[config.mk]
export PLATFORM = ihp-sg13g2
export DESIGN_NAME = phase_sequencer
export DESIGN_NICKNAME = d
export VERILOG_FILES = /design/src/rtl/phase_sequencer.sv
export SDC_FILE = /design/constraint.sdc
export NUM_CORES = 1
export LEC_CHECK = 0
export ABC_AREA = 1
export BUFFER_PORTS_ARGS = -buffer_cell sg13g2_buf_2
export CAP_MARGIN = 40
export CORE_MARGIN = 25
export CORE_UTILIZATION = 48
export CTS_CLUSTER_SIZE = 7
export DETAILED_ROUTE_END_ITERATION = 10
export PLACE_DENSITY_LB_ADDON = 0.2
export SLEW_MARGIN = 20
export SYNTH_ARGS = -nofsm -noshare
export SYNTH_HDL_FRONTEND = slang
export SYNTH_SLANG_ARGS = --single-unit
[constraint.sdc]
create_clock -name clock -period 1.6 [get_ports clock]
set_clock_uncertainty 0.2 [all_clocks]
set_input_delay 0.32 -clock clock [delete_from_list [all_inputs] [get_ports clock]]
set_output_delay 0.32 -clock clock [all_outputs]
set_load 0.01 [all_outputs]
[src/rtl/phase_sequencer.sv]
// Instruction phase sequencer: steps a phase index 0..NUM_PHASES-1 under
// run/stop and single-step push-buttons, counting retired instructions.
module phase_sequencer #(
  parameter int NUM_PHASES = 5,
  parameter int CNT_W      = 16
) (
  input  logic             clock,
  input  logic             reset,
  input  logic             exec,
  input  logic             step,
  input  logic             stall,
  input  logic             halt,
  output logic [3:0]       phase,
  output logic             phase_valid,
  output logic             instr_done,
  output logic             halted,
  output logic [CNT_W-1:0] instr_count,
  output logic [1:0]       state_dbg
);

  typedef enum logic [1:0] {
    S_IDLE   = 2'd0,
    S_RUN    = 2'd1,
    S_STEP   = 2'd2,
    S_HALTED = 2'd3
  } state_t;

  localparam logic [3:0] LAST_PHASE = 4'(NUM_PHASES - 1);
  localparam logic [3:0] PHASE_LIM  = 4'(NUM_PHASES);

  state_t           r_state;
  logic [3:0]       r_phase;
  logic             r_done;
  logic [CNT_W-1:0] r_count;
  logic             r_exec_s1, r_exec_s2, r_exec_prev;
  logic             r_step_s1, r_step_s2, r_step_prev;

  state_t     w_state_nxt;
  logic [3:0] w_phase_nxt;
  logic       w_done_nxt;
  logic       w_cnt_inc;
  logic       w_exec_rise;
  logic       w_step_rise;
  logic       w_wrap;

  // Button levels are asynchronous: two-flop synchroniser, then edge detect.
  assign w_exec_rise = r_exec_s2 & ~r_exec_prev;
  assign w_step_rise = r_step_s2 & ~r_step_prev;
  assign w_wrap      = (r_phase == LAST_PHASE);

  always_comb begin
    w_state_nxt = r_state;
    w_phase_nxt = r_phase;
    w_done_nxt  = 1'b0;
    w_cnt_inc   = 1'b0;
    case (r_state)
      S_IDLE: begin
        if (w_exec_rise)      w_state_nxt = S_RUN;
        else if (w_step_rise) w_state_nxt = S_STEP;
      end
      S_RUN: begin
        // A stop request freezes the phase, even on the last phase.
        if (w_exec_rise) begin
          w_state_nxt = S_IDLE;
        end else if (!stall) begin
          if (w_wrap) begin
            w_phase_nxt = 4'd0;
            w_done_nxt  = 1'b1;
            w_cnt_inc   = 1'b1;
            if (halt) w_state_nxt = S_HALTED;
          end else begin
            w_phase_nxt = r_phase + 4'd1;
          end
        end
      end
      S_STEP: begin
        w_state_nxt = S_IDLE;
        if (w_wrap) begin
          w_phase_nxt = 4'd0;
          w_done_nxt  = 1'b1;
          w_cnt_inc   = 1'b1;
          if (halt) w_state_nxt = S_HALTED;
        end else begin
          w_phase_nxt = r_phase + 4'd1;
        end
      end
      S_HALTED: w_phase_nxt = 4'd0;
      default:  w_state_nxt = S_IDLE;
    endcase
    if (r_phase >= PHASE_LIM) begin
      w_phase_nxt = 4'd0;
      w_done_nxt  = 1'b0;
      w_cnt_inc   = 1'b0;
    end
  end

  always_ff @(posedge clock) begin
    if (reset) begin
      r_state     <= S_IDLE;
      r_phase     <= 4'd0;
      r_done      <= 1'b0;
      r_count     <= '0;
      r_exec_s1   <= 1'b0;
      r_exec_s2   <= 1'b0;
      r_exec_prev <= 1'b0;
      r_step_s1   <= 1'b0;
      r_step_s2   <= 1'b0;
      r_step_prev <= 1'b0;
    end else begin
      r_state     <= w_state_nxt;
      r_phase     <= w_phase_nxt;
      r_done      <= w_done_nxt;
      if (w_cnt_inc) r_count <= r_count + 1'b1;
      r_exec_s1   <= exec;
      r_exec_s2   <= r_exec_s1;
      r_exec_prev <= r_exec_s2;
      r_step_s1   <= step;
      r_step_s2   <= r_step_s1;
      r_step_prev <= r_step_s2;
    end
  end

  assign phase       = r_phase;
  assign phase_valid = (r_state == S_RUN) || (r_state == S_STEP);
  assign instr_done  = r_done;
  assign halted      = (r_state == S_HALTED);
  assign instr_count = r_count;
  assign state_dbg   = r_state;

endmodule

==> impl_metrics.env, run 1 <==
export IMPL_status="complete, no violations"
export IMPL_htree_levels=3
export IMPL_grt_usage=0.0439
export IMPL_fin_crit_sh=0.959
export IMPL_synth_cell_area_mm2=0.00249
export IMPL_totalWireLength_um=4570
export IMPL_crit_end="instr_count[15]$_SDFFE_PP0P_"
export IMPL_cts_path_max_buffers=2
export IMPL_timing_hold_violations_final=0
export IMPL_grt_pass1_vias=1152
export IMPL_power_switching_uw=324
export IMPL_synth_seq_area_share=0.571
export IMPL_crit_buf_inv=1
export IMPL_clkPwrFrac=0.228
export IMPL_clkSlewWorstSetupHoldPaths_ns=0.04
export IMPL_min_period_ns=1.54
export IMPL_drtAntennaViolNets=0
export IMPL_numCtsBuffers=9
export IMPL_p_int_uw=1330
export IMPL_hold_class="input pin to flop"
export IMPL_cts_sinks=29
export IMPL_endpoint_kind="flop"
export IMPL_max_slew_margin=0.913
export IMPL_num_antenna_cells=0
export IMPL_worstSetupStartpoint="phase[1]$_SDFFE_PP0P_"
export IMPL_peakVddDrop_v=0.00439
export IMPL_max_slew_worst_pin_slew_ns=0.219
export IMPL_layout_common_cells="buf_2 (31), tiehi (29), nor2_1 (27)"
export IMPL_area_delta_synth_final_pct=31.0
export IMPL_pin_count=31
export IMPL_wl_per_cell_um=18.6
export IMPL_setup_viol=0
export IMPL_via_per_inst=4.83
export IMPL_die_x_um=122
export IMPL_drtPass1Iterations=4
export IMPL_num_tap_cells=0
export IMPL_cp_required_ns=1.49
export IMPL_r2r_end="instr_count[15]$_SDFFE_PP0P_"
export IMPL_power_total_uw=1660
export IMPL_power_share_sequential=0.639
export IMPL_vias=1187
export IMPL_pwr_share_comb=0.132
export IMPL_seqCellArea_mm2=0.00143
export IMPL_drv_fanout=0
export IMPL_yosysUniqueCellTypes=24
export IMPL_rsz0062_at_grt="true"
export IMPL_final_common_cell="buf_2"
export IMPL_numPortBuffers=30
export IMPL_r2r_start="phase[1]$_SDFFE_PP0P_"
export IMPL_fp_dieH_um=122
export IMPL_cp_start_kind="flop"
export IMPL_clk_latency_ns=0.21
export IMPL_n_fill_cell=265
export IMPL_cts_tree="done"
export IMPL_timing_fmax_mhz=651
export IMPL_drc=0
export IMPL_setup_tns_ns=0
export IMPL_arrival_ns=1.42
export IMPL_r2r_slack_ns=0.06
export IMPL_cpMostUsedCell="nor2_2"
export IMPL_reg2reg_depth=12
export IMPL_ys_seq_elements=29
export IMPL_setup_ws_ns=0.0648
export IMPL_ctsRootBufferMaster="buf_4"
export IMPL_core_area_mm2=0.00487
export IMPL_max_stage_delay_ns=0.20
export IMPL_overflow=0
export IMPL_drv_cap=0
export IMPL_num_rows=18
export IMPL_layout_nets=251
export IMPL_slew_viol_final=0
export IMPL_crit_type="flop to flop"
export IMPL_cp_depth=12
export IMPL_swShare=0.196
export IMPL_drt_iter0_drc=37
export IMPL_synth_warnings=1
export IMPL_hpwlAfterDp_um=3590
export IMPL_antenna_found_initial=0
export IMPL_synth_area_per_cell_um2=15.8
export IMPL_power_leakage_uw=0.113
export IMPL_wl_metal2_um=2510
export IMPL_synth_cells=158
export IMPL_dieArea_mm2=0.0149
export IMPL_cp_slowest_cell="dfrbpq_2"
export IMPL_place_gp_congestion=0.471
export IMPL_cp_top_family="simple AND/OR/NAND/NOR gates"
export IMPL_metal3_length_um=1880
export IMPL_grt_max_degree=9
export IMPL_dp_slack_ns=-0.0226
export IMPL_metal4_length_um=184
export IMPL_start_util=0.512
export IMPL_top_layer="Metal4"
export IMPL_drive_above_1_share=0.248
export IMPL_critical_path_peak_fanout=4
export IMPL_crit_chain="nor2_2 -> nand2_2 -> nor2_2 -> nand2_2 -> nor3_2 -> nand4_1 -> buf_2 -> nor2_2 -> nand3_1 -> nand2_1 -> nand2_1 -> nor2b_1"
export IMPL_p_per_area_mw_per_mm2=508
export IMPL_multi_input_comb_area_um2=918
export IMPL_grt_pass1_wl_um=6770
## cell usage after synthesis
library cell	instances	share of area
a21oi_1	5	0.018
a221oi_1	1	0.0058
and2_1	1	0.0036
and4_1	1	0.0058
buf_1	2	0.0058
buf_4	1	0.0058
dfrbpq_1	29	0.57
inv_1	19	0.042
inv_2	1	0.0029
inv_4	1	0.0044
nand2_1	16	0.047
nand2_2	5	0.022
nand3_1	3	0.011
nand3b_1	2	0.010
nand4_1	1	0.0044
nor2_1	28	0.082
nor2_2	4	0.017
nor2b_1	11	0.040
nor3_1	18	0.066
nor3_2	1	0.0066
o21ai_1	5	0.018
tiehi	1	0.0029
tielo	1	0.0029
xnor2_1	1	0.0058
## sequential cells by signal, summed over array words and instances (netlist names)
register	count
r_step_s2	1
r_exec_prev	1
r_exec_s2	1
instr_done	1
r_step_s1	1
r_exec_s1	1
state_dbg	2
r_step_prev	1
instr_count	16
phase	4
## layout make-up
cell class                 instances  area share
sequential                        29       0.438
multi-input combinational        103       0.281
timing repair buffer              51       0.131
tie                               30      0.0667
clock buffer                       9      0.0400
inverter                          21      0.0378
clock inverter                     3     0.00501
## per-layer routing
layer	global-route usage	up-vias
Metal1	-	669
Metal2	0.111	486
Metal3	0.0667	32
Metal4	0.00323	0
Metal5	0	-
## cell families after synthesis
family,synth area share
AO/OA/AOI/OAI,0.0423
XOR/XNOR,0.00583
buffers and inverters,0.0605
flip-flops,0.571
other,0.00583
AND/OR/NAND/NOR,0.315
## worst min-delay path by stage
| stage | from | to | slack (ns) | depth (start not counted) |
|---|---|---|---|---|
| after global placement | r_step_s1$_SDFF_PP0_ | r_step_s2$_SDFF_PP0_ | 0.05 | 1 |
| after detailed placement | r_exec_s1$_SDFF_PP0_ | r_exec_s2$_SDFF_PP0_ | 0.05 | 1 |
| final | exec | r_exec_s1$_SDFF_PP0_ | 0.06 | 2 |
| after floorplan | r_exec_s1$_SDFF_PP0_ | r_exec_s2$_SDFF_PP0_ | 0.05 | 1 |
| after global routing | exec | r_exec_s1$_SDFF_PP0_ | 0.03 | 2 |
| after CTS | exec | r_exec_s1$_SDFF_PP0_ | 0.04 | 2 |
## stage by stage
| step | cells | hold WS [ns] | util | cell area (um^2) |
|---|---|---|---|---|
| 3_5_place_dp | 221 | 0.0518 | 0.615 | 2990 |
| 4_1_cts | 233 | 0.0443 | 0.645 | 3140 |
| 3_3_place_gp | 221 | 0.0484 | 0.615 | 2990 |
| 6_report | 246 | 0.0562 | 0.670 | 3260 |
| 5_1_grt | 246 | 0.0319 | 0.670 | 3260 |
| 2_1_floorplan | 186 | 0.0464 | - | 2690 |
## power by group through the flow
| stage | combinational [uW] | clock (uW) | sequential [uW] |
|---|---|---|---|
| after floorplan | 128 | 0 | 1070 |
| after global placement | 196 | 0 | 1060 |
| after detailed placement | 206 | 0 | 1060 |
| after CTS | 206 | 392 | 1050 |
| after global routing | 245 | 421 | 1060 |
| final | 219 | 378 | 1060 |
## timing repair
item                                    4_1_cts  5_1_grt
endpoints found under the setup margin        0        5
hold endpoints to repair                      0        0
hold buffers                                  0        0
setup buffers                                 0       13
gates resized for setup                       0        9
Note: power is estimated with default switching activity, not from simulation.
==> run 2: changes to the inputs <==
Settings changed: ABC_AREA 1 to unset.
==> run 2 against run 1 <==
Against the previous run:
- first-iteration DRC count up 120%
- clock-buffer cell count did not move
- via count fell by 0.17%
- routed wire length is 5.1% higher
- sequential power shrank 5%
- combinational power shrank 61%
- register-to-register slack gained 0.09 ns
- die area grew 2.9%
- core utilization shrank 5.3 points
- synthesized cell count down 5.1%
- cell count is 9.3% lower
- critical path type unchanged
- largest cell class unchanged
==> impl_metrics.env, run 2 <==
export IMPL_status="complete, no violations"
export IMPL_totalWireLength_um=4800
export IMPL_ctsRootBufferMaster="buf_4"
export IMPL_die_x_um=124
export IMPL_drtAntennaViolNets=0
export IMPL_pin_count=31
export IMPL_fp_dieH_um=124
export IMPL_cp_start_kind="flop"
export IMPL_multi_input_comb_area_mm2=0.00107
export IMPL_setup_ws_ns=0.157
export IMPL_synth_top_area_share=0.544
export IMPL_num_tap_cells=0
export IMPL_cts_path_max_buffers=2
export IMPL_area_delta_synth_final_pct=23.9
export IMPL_rsz0062_at_grt="false"
export IMPL_synth_warnings=1
export IMPL_cp_slowest_cell="dfrbpq_1"
export IMPL_peakVddDrop_v=0.00554
export IMPL_slew_viol_final=0
export IMPL_post_route_util=0.617
export IMPL_drive_above_1_share=0.202
export IMPL_grt_pass1_wl_um=7650
export IMPL_hpwlAfterDp_um=3800
export IMPL_timing_fmax_mhz=693
export IMPL_core_area_mm2=0.00524
export IMPL_htree_levels=3
export IMPL_postCtsHoldBufs=0
export IMPL_num_antenna_cells=0
export IMPL_place_gp_congestion=0.484
export IMPL_reg2reg_depth=6
export IMPL_cts_sinks=29
export IMPL_netlist_top_cells_area="dfrbpq_1 (54%), o21ai_1 (5.2%), a21oi_1 (4.5%)"
export IMPL_layout_nets=228
export IMPL_dp_slack_ns=0.127
export IMPL_yosys_most_used_dff="dfrbpq_1"
export IMPL_clkSlewWorstSetupHoldPaths_ns=0.04
export IMPL_drv_cap=0
export IMPL_wl_per_cell_um=21.5
export IMPL_numCtsBuffers=9
export IMPL_grt_max_degree=9
export IMPL_power_leakage_uw=0.141
export IMPL_setup_tns_ns=0
export IMPL_arrival_ns=1.34
export IMPL_synth_area_per_cell_um2=17.4
export IMPL_antenna_found_initial=0
export IMPL_synthTopCellsByCount="dfrbpq_1 (29), o21ai_1 (15), a21oi_1 (13)"
export IMPL_p_per_area_mw_per_mm2=456
export IMPL_min_period_ns=1.44
export IMPL_whs_path_depth=2
export IMPL_seqCellArea_mm2=0.00142
export IMPL_layout_common_cells="buf_2 (32), dfrbpq_1 (29), tiehi (29)"
export IMPL_numPortBuffers=30
export IMPL_start_util=0.498
export IMPL_synth_largest_area_cell="dfrbpq_1"
export IMPL_overflow=0
export IMPL_vias=1185
export IMPL_r2r_slack_ns=0.16
export IMPL_grt_usage=0.0462
export IMPL_drt_iter0_drc=82
export IMPL_final_common_cell="buf_2"
export IMPL_cp_depth=6
export IMPL_drc=0
export IMPL_drv_fanout=0
export IMPL_fin_crit_sh=0.902
export IMPL_clk_latency_ns=0.22
export IMPL_setup_viol=0
export IMPL_ys_seq_elements=29
export IMPL_num_rows=19
export IMPL_via_per_inst=5.31
export IMPL_n_fill_cell=277
export IMPL_yosysUniqueCellTypes=33
export IMPL_cp_required_ns=1.49
export IMPL_dieArea_mm2=0.0153
export IMPL_cts_tree="done"
export IMPL_crit_buf_inv=1
export IMPL_max_slew_worst_pin_slew_ns=0.220
export IMPL_synth_cells=150
export IMPL_crit_type="flop to flop"
export IMPL_max_slew_margin=0.912
export IMPL_critical_path_peak_fanout=7
export IMPL_synth_seq_area_share=0.544
export IMPL_grt_pass1_vias=1236
export IMPL_hold_class="input pin to flop"
export IMPL_crit_chain="nand3_1 -> buf_1 -> nor4_2 -> nand3_1 -> or3_1 -> a21oi_1"
export IMPL_cp_top_family="simple AND/OR/NAND/NOR gates"
export IMPL_synth_cell_area_mm2=0.00261
export IMPL_largest_reg_flops=16
export IMPL_drtPass1Iterations=4
export IMPL_endpoint_kind="flop"
export IMPL_yosysMostFrequentCell="dfrbpq_1"
export IMPL_timing_hold_violations_final=0
export IMPL_cpMostUsedCell="nand3_1"
export IMPL_max_stage_delay_ns=0.25
==> run 2: repair_timing <==
| item | 4_1_cts | 5_1_grt |
|---|---|---|
| setup buffers | 0 | 0 |
| endpoints found under the setup margin | 0 | 1 |
| resized for setup | 0 | 1 |
==> run 2: where the power goes <==
part           switching, uW  internal, uW
Sequential              7.54           998
Combinational           49.0          35.6
Clock                    175           211
==> run 2: path summary, 6_finish.rpt <==
check,from,endpoint
worst max register to register,instr_count[1]$_SDFFE_PP0P_,instr_count[15]$_SDFFE_PP0P_
worst min register to register,r_exec_s1$_SDFF_PP0_,r_exec_s2$_SDFF_PP0_
worst max-delay path,instr_count[1]$_SDFFE_PP0P_,instr_count[15]$_SDFFE_PP0P_
worst min-delay path,exec,r_exec_s1$_SDFF_PP0_
==> run 2: worst reg2reg max path, delay by kind of cell (launching register included) <==
kind	cells	stage delay, ns
AOI/OAI and AO/OA	1	0.08
buffers and inverters	1	0.12
DFF	1	0.25
and+or+nand+nor	4	0.67
==> run 2: area by class of cell <==
type	count	share of cell area
inverter	8	0.0135
clock inverter	3	0.00505
sequential	29	0.439
tie	30	0.0673
multi-input combinational	105	0.329
timing repair buffer	39	0.105
clock buffer	9	0.0404
==> run 2: metrics by stage <==
stage / total power [uW] / hold WS (ns) / std cells / area, um^2
after floorplan: 1070 / 0.0464 / 178 / 2810
after global placement: 1100 / 0.0499 / 211 / 3090
after detailed placement: 1100 / 0.0576 / 211 / 3090
after CTS: 1490 / 0.0472 / 223 / 3230
after global routing: 1530 / 0.0356 / 223 / 3240
final: 1480 / 0.0541 / 223 / 3240
==> run 2: logic make-up after synthesis <==
logic type | count (synthesis) | synth area share
compound gates | 34 | 0.127
xor+xnor | 6 | 0.0334
buf+inv | 14 | 0.0424
flops | 29 | 0.544
mux | 1 | 0.00695
other cells | 2 | 0.00556
simple gates | 64 | 0.240
==> run 2: per-layer routing <==
layer | global-route usage | wire (um) | vias up
Metal5 | 0 | 0 | -
Metal4 | 0 | 129 | 0
Metal3 | 0.0643 | 1990 | 22
Metal1 | - | - | 660
Metal2 | 0.128 | 2690 | 503
==> run 3: changes to the inputs <==
Settings changed: CORE_UTILIZATION 48 to 53.
==> run 3 against run 2 <==
Against the previous run:
- highest routed layer unchanged
- sequential power about the same
- core utilization increased by 6.7 points
- die area down 5.7%
- largest cell class unchanged
==> impl_metrics.env, run 3 (same netlist as run 2, synthesis figures left out) <==
export IMPL_status="complete, no violations"
export IMPL_place_gp_congestion=0.499
export IMPL_wl_metal2_um=2650
export IMPL_top_layer="Metal4"
export IMPL_drtAntennaViolNets=0
export IMPL_arrival_ns=1.37
export IMPL_cp_required_ns=1.49
export IMPL_timing_hold_violations_final=0
export IMPL_ctsRootBufferMaster="buf_4"
export IMPL_finalNonFillerCells=223
export IMPL_dp_cells=211
export IMPL_grt_max_degree=9
export IMPL_power_leakage_uw=0.108
export IMPL_cp_slowest_cell="dfrbpq_1"
export IMPL_setup_tns_ns=0
export IMPL_drv_cap=0
export IMPL_cp_start_kind="flop"
export IMPL_start_util=0.551
export IMPL_seqCellArea_mm2=0.00142
export IMPL_cts_tree="done"
export IMPL_drtPass1Iterations=4
export IMPL_drc=0
export IMPL_num_tap_cells=0
export IMPL_max_slew_worst_pin_slew_ns=0.212
export IMPL_num_rows=18
export IMPL_totalWireLength_um=4760
export IMPL_pin_count=31
export IMPL_grt_usage=0.0491
export IMPL_crit_chain="nand2b_1 -> or3_1 -> a21o_1 -> buf_1 -> or3_1 -> a21oi_1"
export IMPL_antenna_found_initial=0
export IMPL_drv_fanout=0
export IMPL_crit_type="flop to flop"
export IMPL_overflow=0
export IMPL_drt_iter0_drc=173
export IMPL_clkSlewWorstSetupHoldPaths_ns=0.04
export IMPL_metal4_length_um=184
export IMPL_multi_input_comb_area_mm2=0.00108
export IMPL_max_stage_delay_ns=0.24
export IMPL_num_antenna_cells=0
export IMPL_slew_viol_final=0
export IMPL_clk_latency_ns=0.22
export IMPL_endpoint_kind="flop"
export IMPL_peakVddDrop_v=0.00369
export IMPL_metal3_length_um=1930
export IMPL_critical_path_peak_fanout=6
export IMPL_grt_pass1_wl_um=7550
export IMPL_cp_top_family="simple AND/OR/NAND/NOR gates"
export IMPL_final_common_cell="buf_2"
export IMPL_drive_above_1_share=0.197
export IMPL_core_area_mm2=0.00474
export IMPL_max_slew_margin=0.916
export IMPL_wl_per_cell_um=21.4
export IMPL_largest_reg_flops=16
export IMPL_cts_path_max_buffers=2
export IMPL_setup_viol=0
export IMPL_crit_buf_inv=1
export IMPL_fp_dieH_um=120
export IMPL_vias=1231
export IMPL_numPortBuffers=30
export IMPL_post_cts_setup_buffers=0
export IMPL_area_delta_synth_final_pct=24.2
export IMPL_layout_common_cells="buf_2 (30), dfrbpq_1 (29), tiehi (29)"
export IMPL_min_period_ns=1.48
export IMPL_hold_class="input pin to flop"
export IMPL_cpMostUsedCell="or3_1"
export IMPL_die_x_um=120
export IMPL_fin_crit_sh=0.926
export IMPL_n_fill_cell=233
export IMPL_via_per_inst=5.52
export IMPL_rsz0062_at_grt="false"
export IMPL_timing_fmax_mhz=675
export IMPL_grt_pass1_vias=1184
export IMPL_dieArea_mm2=0.0144
export IMPL_p_per_area_mw_per_mm2=456
export IMPL_layout_nets=228
export IMPL_hpwlAfterDp_um=3720
export IMPL_cts_sinks=29
export IMPL_numCtsBuffers=9
export IMPL_htree_levels=3
[run 3: cell types whose count changed in the layout (fill, tap and decap cells not counted)]
cell	delta
buf_1	+2
buf_2	-2
nor4_1	-1
nor4_2	+1
[run 3: path summary, 6_finish.rpt]
check	start	endpoint	slack, ns	cells after the start
worst max register to register	phase[2]$_SDFFE_PP0P_	instr_count[3]$_SDFFE_PP0P_	0.12	6
worst max-delay path	phase[2]$_SDFFE_PP0P_	instr_count[3]$_SDFFE_PP0P_	0.12	6
worst min-delay path	reset	r_step_prev$_SDFF_PP0_	0.04	2
worst min register to register	r_exec_s1$_SDFF_PP0_	r_exec_s2$_SDFF_PP0_	0.06	1
[run 3: worst reg2reg max path, stage by stage, from the launching register on]
cell	delay (ns)
dfrbpq_1	0.24
nand2b_1	0.16
or3_1	0.20
a21o_1	0.18
buf_1	0.15
or3_1	0.15
a21oi_1	0.08
[run 3: what timing repair did]
action                     in CTS  in global routing
hold buffers                    0                  0
resized for setup               0                  1
setup endpoints to repair       0                  1
[run 3: metal layers]
metal / track usage / vias up
Metal1: - / 663
Metal2: 0.138 / 526
Metal3: 0.0671 / 42
Metal4: 0 / 0
Metal5: 0 / -
[run 3: power by group]
group | switching [uW] | internal, uW
clock | 177 | 211
sequential | 7.45 | 998
combinational | 48.6 | 35.6
[run 3: stage by stage]
stage	setup slack, ns	hold slack [ns]	utilization	area, um^2	total power, uW
after CTS	0.142	0.0411	0.682	3230	1490
after global routing	0.00993	0.0335	0.685	3240	1530
after detailed placement	0.0911	0.0578	0.651	3080	1100
after global placement	0.136	0.0488	0.651	3080	1100
after floorplan	0.292	0.0464	-	2810	1070
final	0.118	0.0443	0.685	3240	1480
[run 3: area by class of cell]
| cell class | instances | area share |
|---|---|---|
| Clock buffer | 9 | 0.0403 |
| Clock inverter | 3 | 0.00504 |
| Inverter | 8 | 0.0134 |
| Multi-Input combinational cell | 105 | 0.332 |
| Sequential cell | 29 | 0.438 |
| Tie cell | 30 | 0.0672 |
| Timing Repair Buffer | 39 | 0.104 |
